==> config.mk <==
export PLATFORM = ihp-sg13g2
export DESIGN_NAME = alu_control_seq_flat
export DESIGN_NICKNAME = d
export VERILOG_FILES = /design/src/rtl/alu_control_seq_if.sv /design/src/rtl/alu_control_seq.sv /design/src/flat_wrapper.sv
export SDC_FILE = /design/constraint.sdc
export NUM_CORES = 1
export LEC_CHECK = 0
export ABC_AREA = 1
export ABC_CLOCK_PERIOD_IN_PS = 2500
export BUFFER_PORTS_ARGS = -buffer_cell sg13g2_buf_1
export CAP_MARGIN = 30
export CELL_PAD_IN_SITES_DETAIL_PLACEMENT = 1
export CELL_PAD_IN_SITES_GLOBAL_PLACEMENT = 2
export CORE_AREA = 25 25 88 91
export CTS_BUF_LIST = sg13g2_buf_8
export CTS_CLUSTER_DIAMETER = 30
export DETAILED_ROUTE_END_ITERATION = 6
export DIE_AREA = 0 0 113 116
export PLACE_DENSITY = 0.72
export SETUP_SLACK_MARGIN = 0.1
export SKIP_CTS_REPAIR_TIMING = 1
export SYNTH_ARGS = -nofsm -noshare
export SYNTH_HDL_FRONTEND = slang
export SYNTH_SLANG_ARGS = --single-unit
==> constraint.sdc <==
create_clock -name clk -period 2.5 [get_ports clk]
set_input_delay 0.5 -clock clk [delete_from_list [all_inputs] [get_ports clk]]
set_output_delay 0.5 -clock clk [all_outputs]
set_load 0.05 [all_outputs]
==> src/rtl/alu_control_seq_if.sv <==
// Handshake bundle between the ID control unit, the ALU-control decode stage and EX.
// master = ID/EX environment side, slave = decode stage.
interface alu_control_seq_if #(
    parameter int CTRL_W = 4
);
    logic              in_valid;
    logic              in_ready;
    logic [1:0]        aluOp;
    logic [6:0]        Funct7;
    logic [2:0]        Funct3;
    logic              out_valid;
    logic              out_ready;
    logic [CTRL_W-1:0] out_ctrl;
    logic              out_illegal;
    logic              out_busy;

    modport master (
        output in_valid, aluOp, Funct7, Funct3, out_ready,
        input  in_ready, out_valid, out_ctrl, out_illegal, out_busy
    );

    modport slave (
        input  in_valid, aluOp, Funct7, Funct3, out_ready,
        output in_ready, out_valid, out_ctrl, out_illegal, out_busy
    );
endinterface

==> src/rtl/alu_control_seq.sv <==
// Registered, handshaked RV32I ALU-control decode stage with an optional RV32M busy window.
// Optional feature macro: ALU_MEXT_EN (defined: MUL/MULH/DIV/REM decode and hold BUSY).
//
// state | meaning
// IDLE  | no result held, ready for a request
// HOLD  | result valid on out_ctrl, waiting for EX to consume
// BUSY  | multi-cycle op in flight, cnt counts down to terminal zero
module alu_control_seq #(
    parameter int CTRL_W  = 4,
    parameter int MUL_LAT = 3,
    parameter int DIV_LAT = 8,
    parameter int CNT_W   = 4
) (
    input logic             clk,
    input logic             rst,
    alu_control_seq_if.slave bus
);
    localparam logic [3:0] C_AND  = 4'b0000;
    localparam logic [3:0] C_OR   = 4'b0001;
    localparam logic [3:0] C_ADD  = 4'b0010;
    localparam logic [3:0] C_XOR  = 4'b0011;
    localparam logic [3:0] C_SLL  = 4'b0100;
    localparam logic [3:0] C_SRL  = 4'b0101;
    localparam logic [3:0] C_SUB  = 4'b0110;
    localparam logic [3:0] C_SLT  = 4'b0111;
    localparam logic [3:0] C_SLTU = 4'b1000;
    localparam logic [3:0] C_SRA  = 4'b1001;
    localparam logic [3:0] C_MUL  = 4'b1010;
    localparam logic [3:0] C_MULH = 4'b1011;
    localparam logic [3:0] C_DIV  = 4'b1100;
    localparam logic [3:0] C_REM  = 4'b1101;
    localparam logic [3:0] C_ILL  = 4'b1111;

    localparam logic [6:0] F7_BASE = 7'b0000000;
    localparam logic [6:0] F7_ALT  = 7'b0100000;
    localparam logic [6:0] F7_MEXT = 7'b0000001;

    typedef enum logic [1:0] {IDLE, HOLD, BUSY} state_t;
    typedef enum logic [1:0] {K_SINGLE, K_MUL, K_DIV} kind_t;

    state_t            state, state_nx;
    logic [CNT_W-1:0]  cnt, cnt_nx;
    logic [CTRL_W-1:0] ctrl_q, ctrl_nx;
    logic              ill_q, ill_nx;
    logic [3:0]        dec_code;
    kind_t             dec_kind;
    logic              accept;

    always_comb begin
        dec_code = C_ILL;
        dec_kind = K_SINGLE;
        unique case (bus.aluOp)
            2'b00: dec_code = C_ADD;
            2'b01: dec_code = C_SUB;
            2'b10: begin
                if (bus.Funct7 == F7_BASE) begin
                    case (bus.Funct3)
                        3'b000: dec_code = C_ADD;
                        3'b001: dec_code = C_SLL;
                        3'b010: dec_code = C_SLT;
                        3'b011: dec_code = C_SLTU;
                        3'b100: dec_code = C_XOR;
                        3'b101: dec_code = C_SRL;
                        3'b110: dec_code = C_OR;
                        3'b111: dec_code = C_AND;
                    endcase
                end else if (bus.Funct7 == F7_ALT) begin
                    if (bus.Funct3 == 3'b000)      dec_code = C_SUB;
                    else if (bus.Funct3 == 3'b101) dec_code = C_SRA;
                end else if (bus.Funct7 == F7_MEXT) begin
`ifdef ALU_MEXT_EN
                    case (bus.Funct3)
                        3'b000: begin dec_code = C_MUL;  dec_kind = K_MUL; end
                        3'b001: begin dec_code = C_MULH; dec_kind = K_MUL; end
                        3'b100: begin dec_code = C_DIV;  dec_kind = K_DIV; end
                        3'b110: begin dec_code = C_REM;  dec_kind = K_DIV; end
                        default: dec_code = C_ILL;
                    endcase
`else
                    dec_code = C_ILL;
`endif
                end
            end
            2'b11: begin
                case (bus.Funct3)
                    3'b000: dec_code = C_ADD;
                    3'b001: dec_code = (bus.Funct7 == F7_BASE) ? C_SLL : C_ILL;
                    3'b010: dec_code = C_SLT;
                    3'b011: dec_code = C_SLTU;
                    3'b100: dec_code = C_XOR;
                    3'b101: dec_code = (bus.Funct7 == F7_BASE) ? C_SRL :
                                       (bus.Funct7 == F7_ALT)  ? C_SRA : C_ILL;
                    3'b110: dec_code = C_OR;
                    3'b111: dec_code = C_AND;
                endcase
            end
        endcase
    end

    assign bus.in_ready = (state == IDLE) || (state == HOLD && bus.out_ready);
    assign accept       = bus.in_valid && bus.in_ready;

    always_comb begin
        state_nx = state;
        cnt_nx   = cnt;
        ctrl_nx  = ctrl_q;
        ill_nx   = ill_q;
        if (accept) begin
            // out_ctrl is loaded at accept so it stays stable for the whole busy window
            ctrl_nx = CTRL_W'(dec_code);
            ill_nx  = (dec_code == C_ILL);
            unique case (dec_kind)
                K_MUL: begin
                    state_nx = BUSY;
                    cnt_nx   = CNT_W'(MUL_LAT - 1);
                end
                K_DIV: begin
                    state_nx = BUSY;
                    cnt_nx   = CNT_W'(DIV_LAT - 1);
                end
                default: state_nx = HOLD;
            endcase
        end else begin
            unique case (state)
                HOLD: if (bus.out_ready) state_nx = IDLE;
                BUSY: begin
                    if (cnt == '0) state_nx = HOLD;
                    else           cnt_nx   = cnt - CNT_W'(1);
                end
                default: state_nx = state;
            endcase
        end
    end

    always_ff @(posedge clk) begin
        if (rst) begin
            state  <= IDLE;
            cnt    <= '0;
            ctrl_q <= CTRL_W'(C_ADD);
            ill_q  <= 1'b0;
        end else begin
            state  <= state_nx;
            cnt    <= cnt_nx;
            ctrl_q <= ctrl_nx;
            ill_q  <= ill_nx;
        end
    end

    assign bus.out_valid   = (state == HOLD);
    assign bus.out_ctrl    = ctrl_q;
    assign bus.out_illegal = ill_q;
`ifdef ALU_MEXT_EN
    assign bus.out_busy    = (state == BUSY);
`else
    assign bus.out_busy    = 1'b0;
`endif
endmodule

==> src/flat_wrapper.sv <==
// flat-port wrapper written by rule: the top's interface ports become plain ports
module alu_control_seq_flat 
#(
    parameter int CTRL_W  = 4,
    parameter int MUL_LAT = 3,
    parameter int DIV_LAT = 8,
    parameter int CNT_W   = 4
)
  (clk, rst, bus_in_valid, bus_aluOp, bus_Funct7, bus_Funct3, bus_out_ready, bus_in_ready, bus_out_valid, bus_out_ctrl, bus_out_illegal, bus_out_busy);
  alu_control_seq_if #(.CTRL_W(CTRL_W)) bus_i ();
  input logic clk;
  input logic rst;
  input wire logic [$bits(bus_i.in_valid)-1:0] bus_in_valid;
  input wire logic [$bits(bus_i.aluOp)-1:0] bus_aluOp;
  input wire logic [$bits(bus_i.Funct7)-1:0] bus_Funct7;
  input wire logic [$bits(bus_i.Funct3)-1:0] bus_Funct3;
  input wire logic [$bits(bus_i.out_ready)-1:0] bus_out_ready;
  output wire logic [$bits(bus_i.in_ready)-1:0] bus_in_ready;
  output wire logic [$bits(bus_i.out_valid)-1:0] bus_out_valid;
  output wire logic [$bits(bus_i.out_ctrl)-1:0] bus_out_ctrl;
  output wire logic [$bits(bus_i.out_illegal)-1:0] bus_out_illegal;
  output wire logic [$bits(bus_i.out_busy)-1:0] bus_out_busy;
  assign bus_i.in_valid = bus_in_valid;
  assign bus_i.aluOp = bus_aluOp;
  assign bus_i.Funct7 = bus_Funct7;
  assign bus_i.Funct3 = bus_Funct3;
  assign bus_i.out_ready = bus_out_ready;
  assign bus_in_ready = bus_i.in_ready;
  assign bus_out_valid = bus_i.out_valid;
  assign bus_out_ctrl = bus_i.out_ctrl;
  assign bus_out_illegal = bus_i.out_illegal;
  assign bus_out_busy = bus_i.out_busy;
  alu_control_seq #(.CTRL_W(CTRL_W), .MUL_LAT(MUL_LAT), .DIV_LAT(DIV_LAT), .CNT_W(CNT_W)) u_core (.clk(clk), .rst(rst), .bus(bus_i));
endmodule
==> impl_metrics.py, run 1 <==
metrics = {
    "synth": {
        "synth_area_sq_um": 942,
        "avgSynthCellArea_sq_um": 11.8,
        "ys_ff_latch": 6,
        "ys_seq_area_share_pct": 31.2,
        "synth.distinct_cells": 20,
        "yosysTopAreaCell": "dfrbpq_1",
        "syn_inst": 80,
        "synthTopCellsByArea": "dfrbpq_1, nand2_1, nand3_1",
        "yosysWarnings": 1,
        "synth_top_cell_area_share_pct": 31.2,
    },
    "floorplan": {
        "dieWidth_um": 113,
        "start_util_pct": 23.5,
        "dieArea_sq_um": 13100,
        "nWellTaps": 0,
        "core_sq_um": 4010,
        "die_h_um": 116,
        "rows": 17,
        "pin_count": 24,
    },
    "global_route": {
        "metal4_usage_pct": 0,
        "overflow": 0,
        "antenna_found_initial": 0,
        "grt_pass1_wl_um": 3640,
        "grt_use_total_pct": 2.58,
        "metal3_usage_pct": 3.19,
        "grt_max_degree": 9,
        "grt_pass1_vias": 577,
        "grtUsagemetal2_pct": 7.56,
        "top_usage_layer": "Metal2",
    },
    "sta": {
        "report.final.setup_viol": 0,
        "drv_fanout": 0,
        "skew_ps": 1.08,
        "period_share_pct": 55.0,
        "finalCriticalPeriod_ps": 1380,
        "final-max-slew-violation-count": 0,
        "timing.fmax_ghz": 0.727,
        "finalHoldViolCount": 0,
        "setup_tns_ps": 0,
        "worstMarginPinSlew_ps": 230,
        "rsz0062_at_grt": "no",
        "slew_headroom_pct": 90.8,
    },
    "worst_hold_path": {
        "hp-class": "reg -> reg",
    },
    "drt": {
        "drtPass1Iterations": 4,
        "drtIter0Drc": 16,
        "drt_wl_total_um": 2210,
        "ant_nets": 0,
        "drc": 0,
        "wl_per_cell_um": 20.2,
        "avgViaCountPerCell": 4.75,
        "num_vias": 518,
    },
    "finish": {
        "finalNonFillerCells": 109,
        "antenna_cells": 0,
        "nFillCells": 331,
        "final_nets": 127,
        "final_cell_mix": "buf_1, nand2_1, nand3_1, nand2_2, nor2_1",
        "drive_gt1_share_pct": 19.3,
        "area_growth_pct": 27.6,
        "layout_commonest_cell": "buf_1",
    },
    "setup_path": {
        "crit_top_cell": "buf_1",
        "critPathCaptureType": "output pin",
        "path_delay_family": "buffers and inverters",
        "crit_chain": "buf_1 > nand2b_1 > buf_1",
        "critPathBufInv": 2,
        "crit_required_ps": 2000,
        "crit_type": "in -> out",
        "cp-start-kind": "primary input",
        "critPathMaxStageDelay_ps": 210,
        "crit_fanout": 3,
        "cp_data_arrival_time_ps": 880,
        "cp_slowest_cell": "buf_1",
    },
    "clock_network": {
        "cts_buffer_depth": 2,
        "cts_sinks": 6,
        "cts-buffers-inserted": 3,
        "cts_tree": "done",
        "clk_latency_ps": 120,
        "htree_levels": 1,
        "cts-root-buf": "buf_8",
        "clkTransAtPathRegs_ps": 20,
    },
    "placed_design": {
        "port_buffers": 22,
        "dp.cells": 106,
        "place_hpwl_um": 2020,
        "gp_congestion": 0.482,
    },
    "power": {
        "p_leak_nw": 166,
        "irDropWorstVdd_uv": 2600,
        "power_per_cell_area_nw_per_um2": 253,
    },
    "run": {
        "cap_violations": 0,
    },
    "outcome": {
        "status": "finished clean",
    },
}
==> flip-flops by register name, summed over array words and instances (netlist names) <==
signal                  flops
u_core.bus.out_illegal      1
u_core.state                1
u_core.bus.out_ctrl         4
==> synthesized netlist by cell type <==
master	count
nor2b_1	1
tiehi	1
nor3_1	1
nand2_2	8
dfrbpq_1	6
a21oi_2	2
nand2b_1	1
inv_1	6
a21oi_1	6
o21ai_1	4
a21o_1	2
inv_2	2
tielo	1
inv_4	1
nor2b_2	1
nor2_1	7
nand3_1	11
buf_1	1
nand2_1	14
nor2_2	4
==> cell type report <==
class	count	area [sq um]	share of cell area, %
timing repair buffer	22	160	13.3
clock buffer	3	70.8	5.89
sequential	6	294	24.5
inverter	9	58.1	4.83
tie	7	50.8	4.23
multi-input combinational	62	568	47.3
==> stage by stage <==
| stage | util (%) | instance area, sq um | worst slack (ps) | power [mW] | hold WS [ps] |
|---|---|---|---|---|---|
| 2_1_floorplan | - | 978 | 1210 | 0.173 | 428 |
| 3_3_place_gp | 28.2 | 1130 | 1130 | 0.189 | 295 |
| 3_5_place_dp | 28.2 | 1130 | 1090 | 0.190 | 300 |
| 4_1_cts | 30.0 | 1200 | 1120 | 0.308 | 307 |
| 5_1_grt | 30.0 | 1200 | 1090 | 0.321 | 331 |
| 6_report | 30.0 | 1200 | 1120 | 0.304 | 305 |
==> where the power goes <==
group | internal (mW) | switching, mW
Clock | 0.0879 | 0.0281
Combinational | 0.0153 | 0.0349
Sequential | 0.136 | 0.00167
==> worst register-to-register path, stage delays in order (launching register included) <==
cell and delay [ps]:
dfrbpq_1 170, nand2b_1 70, nand2_2 130, inv_1 90
o21ai_1 70, a21oi_1 60
==> kinds of logic (layout without fill, tap and decap cells) <==
family | Yosys count | after routing | share of synthesized area [%]
compound gates | 14 | 14 | 15.4
buf+inv | 10 | 34 | 6.94
flops | 6 | 6 | 31.2
simple gates | 48 | 48 | 44.9
other cells | 2 | 7 | 1.54
==> path summary, 6_finish.rpt <==
path,endpoint,from,cells past startpoint,slack (ps)
min,u_core.bus.out_illegal$_SDFFE_PP0P_,u_core.bus.out_illegal$_SDFFE_PP0P_,2,300
min reg2reg,u_core.bus.out_illegal$_SDFFE_PP0P_,u_core.bus.out_illegal$_SDFFE_PP0P_,2,300
max,bus_in_ready,bus_out_ready,3,1120
max reg2reg,u_core.bus.out_ctrl[0]$_SDFFE_PP0P_,u_core.state[0]$_SDFFE_PP0P_,5,1780
==> per-layer routing <==
layer / share of wire [%] / vias to the layer above / routed length [um]
Metal3: 33 / 2 / 719
Metal1: - / 314 / -
Metal2: 67 / 202 / 1480
Metal4: 0.36 / 0 / 8
Metal5: 0 / - / 0
(Power assumes the default switching activity.)
==> run 2, diff against run 1 <==
- ABC_CLOCK_PERIOD_IN_PS: 2500 -> 1240
- PLACE_DENSITY: 0.72 -> 0.75
- clock period: 2.5 -> 1.24 ns (I/O delays scaled with it)
==> run 2 against run 1 <==
Compared with the run above:
- critical path type is now in -> reg
- final cell count grew 0.92%
- die area unchanged
- sequential power up 100%
- largest cell class unchanged
- combinational power rose by 100%
==> impl_metrics.py, run 2 (same netlist as run 1, synthesis figures left out) <==
metrics = {
    "sta": {
        "timing.fmax_ghz": 0.993,
        "skew_ps": 1.33,
        "setup_tns_ps": 0,
        "worstMarginPinSlew_ps": 223,
        "finalCriticalPeriod_ps": 1010,
        "final-max-slew-violation-count": 0,
        "timing.hold.ws_ps": 304,
        "report.final.setup_viol": 0,
        "finalHoldViolCount": 0,
        "period_share_pct": 81.2,
        "drv_fanout": 0,
        "slew_headroom_pct": 91.1,
        "rsz0062_at_grt": "no",
        "finalWorstSetupSlack_ps": 233,
    },
    "floorplan": {
        "dieWidth_um": 113,
        "core_sq_um": 4010,
        "die_h_um": 116,
        "nWellTaps": 0,
        "dieArea_sq_um": 13100,
        "start_util_pct": 23.5,
        "pin_count": 24,
        "rows": 17,
    },
    "setup_path": {
        "critPathBufInv": 3,
        "critPathCaptureType": "flip-flop",
        "path_delay_family": "simple AND/OR/NAND/NOR gates",
        "crit_type": "in -> reg",
        "crit_chain": "buf_1 > inv_2 > nor2_2 > inv_2 > nor2_2 > nand3_1 > nand2_1 > nand2_2 > nand2_2 > nand2_2 > nor2_1 > nor2_1",
        "cp_slowest_cell": "buf_1",
        "crit_required_ps": 1240,
        "critPathMaxStageDelay_ps": 100,
        "crit_top_cell": "nand2_2",
        "r2r_start": "u_core.state[0]$_SDFFE_PP0P_",
        "rr_endpoint": "u_core.bus.out_ctrl[2]$_SDFFE_PP0P_",
        "crit_fanout": 5,
        "cp_data_arrival_time_ps": 1010,
        "regToRegSetupSlack_ps": 510,
        "cp-start-kind": "primary input",
        "reg2regPathDepth": 5,
    },
    "drt": {
        "drt_wl_total_um": 2160,
        "num_vias": 497,
        "ant_nets": 0,
        "avgViaCountPerCell": 4.52,
        "drtPass1Iterations": 2,
        "drtIter0Drc": 11,
        "drc": 0,
        "wl_per_cell_um": 19.6,
    },
    "global_route": {
        "grt_use_total_pct": 2.51,
        "antenna_found_initial": 0,
        "grt_pass1_vias": 568,
        "grt_pass1_wl_um": 3510,
        "overflow": 0,
        "grt_max_degree": 9,
    },
    "placed_design": {
        "dp_slack_ps": 94.6,
        "place_hpwl_um": 1960,
        "port_buffers": 22,
        "gp_congestion": 0.483,
        "dp.cells": 106,
    },
    "finish": {
        "area_growth_pct": 28.3,
        "layout_commonest_cell": "buf_1",
        "seqCellArea_sq_um": 296,
        "antenna_cells": 0,
        "drive_gt1_share_pct": 20.0,
        "largest_reg_flops": 4,
        "final_cell_mix": "buf_1, nand2_1, nand3_1, nand2_2",
        "multi_input_area_sq_um": 568,
        "final_nets": 127,
        "nFillCells": 329,
        "finalNonFillerCells": 110,
    },
    "power": {
        "pwr-share-seq_pct": 44.7,
        "p_leak_nw": 166,
        "internal_power_mw": 0.485,
        "p_sw_mw": 0.136,
        "p_sw_share_pct": 21.8,
        "irDropWorstVdd_uv": 4420,
        "total_power_mw": 0.621,
        "p_comb_share_pct": 16.3,
        "power_per_cell_area_nw_per_um2": 514,
        "pwr-share-clk_pct": 38.9,
    },
    "worst_hold_path": {
        "holdPathEnd": "u_core.bus.out_ctrl[3]$_SDFFE_PP0P_",
        "hp-start": "u_core.bus.out_ctrl[3]$_SDFFE_PP0P_",
        "hp-class": "reg -> reg",
        "hold_depth": 2,
    },
    "clock_network": {
        "cts-buffers-inserted": 3,
        "clk_latency_ps": 120,
        "clkTransAtPathRegs_ps": 20,
        "htree_levels": 1,
        "cts-root-buf": "buf_8",
        "cts_sinks": 6,
        "cts_tree": "done",
        "cts_buffer_depth": 2,
    },
    "run": {
        "cap_violations": 0,
    },
    "outcome": {
        "status": "finished clean",
    },
}
==> run 2: cell count changes in the layout (fill, tap and decap cells not counted), sizes merged <==
cell	before	now
inv	9	10
==> run 2: area by class of cell <==
cell class                      count  share of cell area [%]
Sequential cell                     6                    24.5
Multi-Input combinational cell     62                    47.0
Clock buffer                        3                    5.86
Clock inverter                      1                   0.450
Tie cell                            7                    4.20
Timing Repair Buffer               22                    13.2
Inverter                            9                    4.80
==> run 2: worst reg2reg max path: cells and delay by family, from the launching register on <==
kind,cells,stage delay [ps]
AND/OR/NAND/NOR,3,260
buffers and inverters,1,80
flip-flops,1,180
AO/OA/AOI/OAI,1,110
==> run 2: per-layer routing <==
layer / GRT usage [%] / wire length (um) / up-vias / share of wire, %
Metal4: 0 / 0 / 0 / 0
Metal2: 6.93 / 1450 / 184 / 67
Metal1: - / - / 313 / -
Metal5: 0 / 0 / - / 0
Metal3: 3.47 / 713 / 0 / 33
==> run 2: power by group through the flow <==
stage	Clock, mW	Sequential, mW	Combinational [mW]
floorplan	0	0.299	0.0495
global placement	0	0.280	0.102
detailed placement	0	0.280	0.103
CTS	0.248	0.278	0.103
global route	0.259	0.278	0.114
finish	0.242	0.278	0.101
==> run 2: stage by stage <==
step / util [%] / instance area [sq um]
after floorplan: - / 980
after global placement: 28.2 / 1130
after detailed placement: 28.2 / 1130
after CTS: 30.1 / 1210
after global routing: 30.1 / 1210
final: 30.1 / 1210
==> run 2: worst max-delay path by stage <==
| stage | from | to | slack, ps | cells after the start |
|---|---|---|---|---|
| final | bus_Funct3[0] | u_core.bus.out_ctrl[2]$_SDFFE_PP0P_ | 230 | 12 |
| after global routing | bus_Funct3[0] | u_core.bus.out_ctrl[2]$_SDFFE_PP0P_ | 100 | 12 |
| after CTS | bus_Funct3[0] | u_core.bus.out_ctrl[2]$_SDFFE_PP0P_ | 220 | 12 |
| after detailed placement | bus_Funct3[0] | u_core.bus.out_ctrl[2]$_SDFFE_PP0P_ | 90 | 12 |
| after global placement | bus_Funct3[0] | u_core.bus.out_ctrl[2]$_SDFFE_PP0P_ | 120 | 12 |
| after floorplan | u_core.state[0]$_SDFFE_PP0P_ | u_core.bus.out_ctrl[2]$_SDFFE_PP0P_ | 200 | 5 |
==> run 3, diff against run 2 <==
- ABC_CLOCK_PERIOD_IN_PS: 1240 -> 1000
- PLACE_DENSITY: 0.75 -> 0.72
- clock period: 1.24 -> 1 ns (I/O delays scaled with it)
==> run 3 against run 2 <==
Compared with the run above:
- worst hold slack got worse by 40 ps
- clock power rose by 24%
- core utilization rose by 3.4 points
- first-iteration DRC count rose by 64%
- sequential cell count did not move
- critical endpoint is now u_core.bus.out_ctrl[3]$_SDFFE_PP0P_
- combinational power rose by 37%
- final area rose by 11%
- register-to-register slack got worse by 290 ps
- largest cell class unchanged
- global-route usage rose by 0.23 points
- via count rose by 19%
==> impl_metrics.py, run 3 (same netlist as run 1, synthesis figures left out) <==
metrics = {
    "sta": {
        "report.final.setup_viol": 0,
        "finalCriticalPeriod_ps": 935,
        "timing.fmax_ghz": 1.07,
        "drv_fanout": 0,
        "final-max-slew-violation-count": 0,
        "rsz0062_at_grt": "yes",
        "skew_ps": 2.06,
        "slew_headroom_pct": 90.9,
        "period_share_pct": 93.5,
        "timing.hold.ws_ps": 264,
        "worstMarginPinSlew_ps": 227,
        "finalWorstSetupSlack_ps": 64.8,
        "finalHoldViolCount": 0,
    },
    "clock_network": {
        "clk_latency_ps": 120,
        "clkTransAtPathRegs_ps": 20,
        "cts-root-buf": "buf_8",
        "cts_tree": "done",
        "cts-buffers-inserted": 3,
        "htree_levels": 1,
        "cts_buffer_depth": 2,
        "cts_sinks": 6,
    },
    "floorplan": {
        "pin_count": 24,
        "start_util_pct": 23.5,
        "nWellTaps": 0,
        "die_h_um": 116,
        "rows": 17,
        "core_sq_um": 4010,
        "dieArea_sq_um": 13100,
        "dieWidth_um": 113,
    },
    "finish": {
        "stdcell_area_sq_um": 1340,
        "drive_gt1_share_pct": 20.5,
        "layout_commonest_cell": "buf_1",
        "multi_input_area_sq_um": 577,
        "final_cell_mix": "buf_1, nand2_1, nand3_1, nand2_2, nor2_1",
        "nFillCells": 345,
        "antenna_cells": 0,
        "finalNonFillerCells": 127,
        "largest_reg_flops": 4,
        "area_growth_pct": 42.8,
        "final_nets": 144,
        "seqCellArea_sq_um": 296,
    },
    "worst_hold_path": {
        "hp-class": "in -> reg",
        "hold_depth": 2,
    },
    "setup_path": {
        "reg2regPathDepth": 5,
        "cp-start-kind": "primary input",
        "cp_data_arrival_time_ps": 940,
        "crit_required_ps": 1000,
        "crit_type": "in -> reg",
        "crit_fanout": 5,
        "critPathCaptureType": "flip-flop",
    },
    "power": {
        "p_comb_share_pct": 17.7,
        "internal_power_mw": 0.609,
        "total_power_mw": 0.783,
        "p_sw_share_pct": 22.3,
        "power_per_cell_area_nw_per_um2": 583,
        "p_leak_nw": 154,
        "irDropWorstVdd_uv": 3780,
        "pwr-share-clk_pct": 38.4,
        "p_sw_mw": 0.175,
        "pwr-share-seq_pct": 44.0,
    },
    "global_route": {
        "overflow": 0,
        "grt_pass1_wl_um": 3950,
        "grt_pass1_vias": 642,
        "grt_max_degree": 9,
        "grt_use_total_pct": 2.75,
        "antenna_found_initial": 0,
    },
    "outcome": {
        "status": "finished clean",
    },
    "placed_design": {
        "place_hpwl_um": 2220,
        "dp.cells": 121,
        "gp_congestion": 0.471,
        "port_buffers": 22,
        "dp_slack_ps": -82.1,
        "placed_area_sq_um": 1240,
    },
    "drt": {
        "avgViaCountPerCell": 4.66,
        "num_vias": 592,
        "drtPass1Iterations": 4,
        "drtIter0Drc": 18,
        "ant_nets": 0,
        "drt_wl_total_um": 2490,
        "drc": 0,
        "wl_per_cell_um": 19.6,
    },
    "run": {
        "cap_violations": 0,
    },
}
run 3: cell types whose count changed in the layout (fill, tap and decap cells not counted), sizes merged:
cell  delta
buf     +17
run 3: worst paths after layout:
kind	start	end	slack (ps)
max	bus_Funct7[2]	u_core.bus.out_ctrl[3]$_SDFFE_PP0P_	60
min	rst	u_core.bus.out_illegal$_SDFFE_PP0P_	260
max reg2reg	u_core.state[0]$_SDFFE_PP0P_	u_core.bus.out_illegal$_SDFFE_PP0P_	220
min reg2reg	u_core.bus.out_ctrl[3]$_SDFFE_PP0P_	u_core.bus.out_ctrl[3]$_SDFFE_PP0P_	300
run 3: layout make-up:
| class | instances | area share [%] |
|---|---|---|
| inverters | 9 | 4.45 |
| flip-flops and latches | 6 | 22.0 |
| clock inverters | 1 | 0.405 |
| repair buffers | 39 | 21.2 |
| clock buffers | 3 | 5.26 |
| tie cells | 7 | 3.78 |
| multi-input cells | 62 | 42.9 |
run 3: critical path: stages:
cell,delay [ps]
buf_1,60
nor2_2,60
nand2_2,50
nor2b_2,100
nand2_2,130
nand2_1,60
nand2_1,50
nand2_1,50
a21oi_2,80
a21oi_2,70
nor2_1,40
run 3: stage by stage:
stage          utilization, %  TNS (ps)
6_report                 33.5         0
5_1_grt                  33.5     -34.3
4_1_cts                  32.9         0
3_5_place_dp             31.0      -329
3_3_place_gp             31.0      -145
2_1_floorplan               -     -73.5
run 3: routing by layer:
layer	GRT usage (%)	vias up	routed length, um
Metal1	-	349	-
Metal2	8.05	238	1670
Metal3	3.42	5	808
Metal4	0	0	12
Metal5	0	-	0
run 3: power groups by stage:
| stage | Sequential (mW) | Clock, mW | Combinational (mW) |
|---|---|---|---|
| detailed placement | 0.347 | 0 | 0.139 |
| finish | 0.345 | 0.300 | 0.138 |
| global route | 0.346 | 0.318 | 0.155 |
| global placement | 0.347 | 0 | 0.136 |
| CTS | 0.345 | 0.306 | 0.139 |
| floorplan | 0.371 | 0 | 0.0616 |
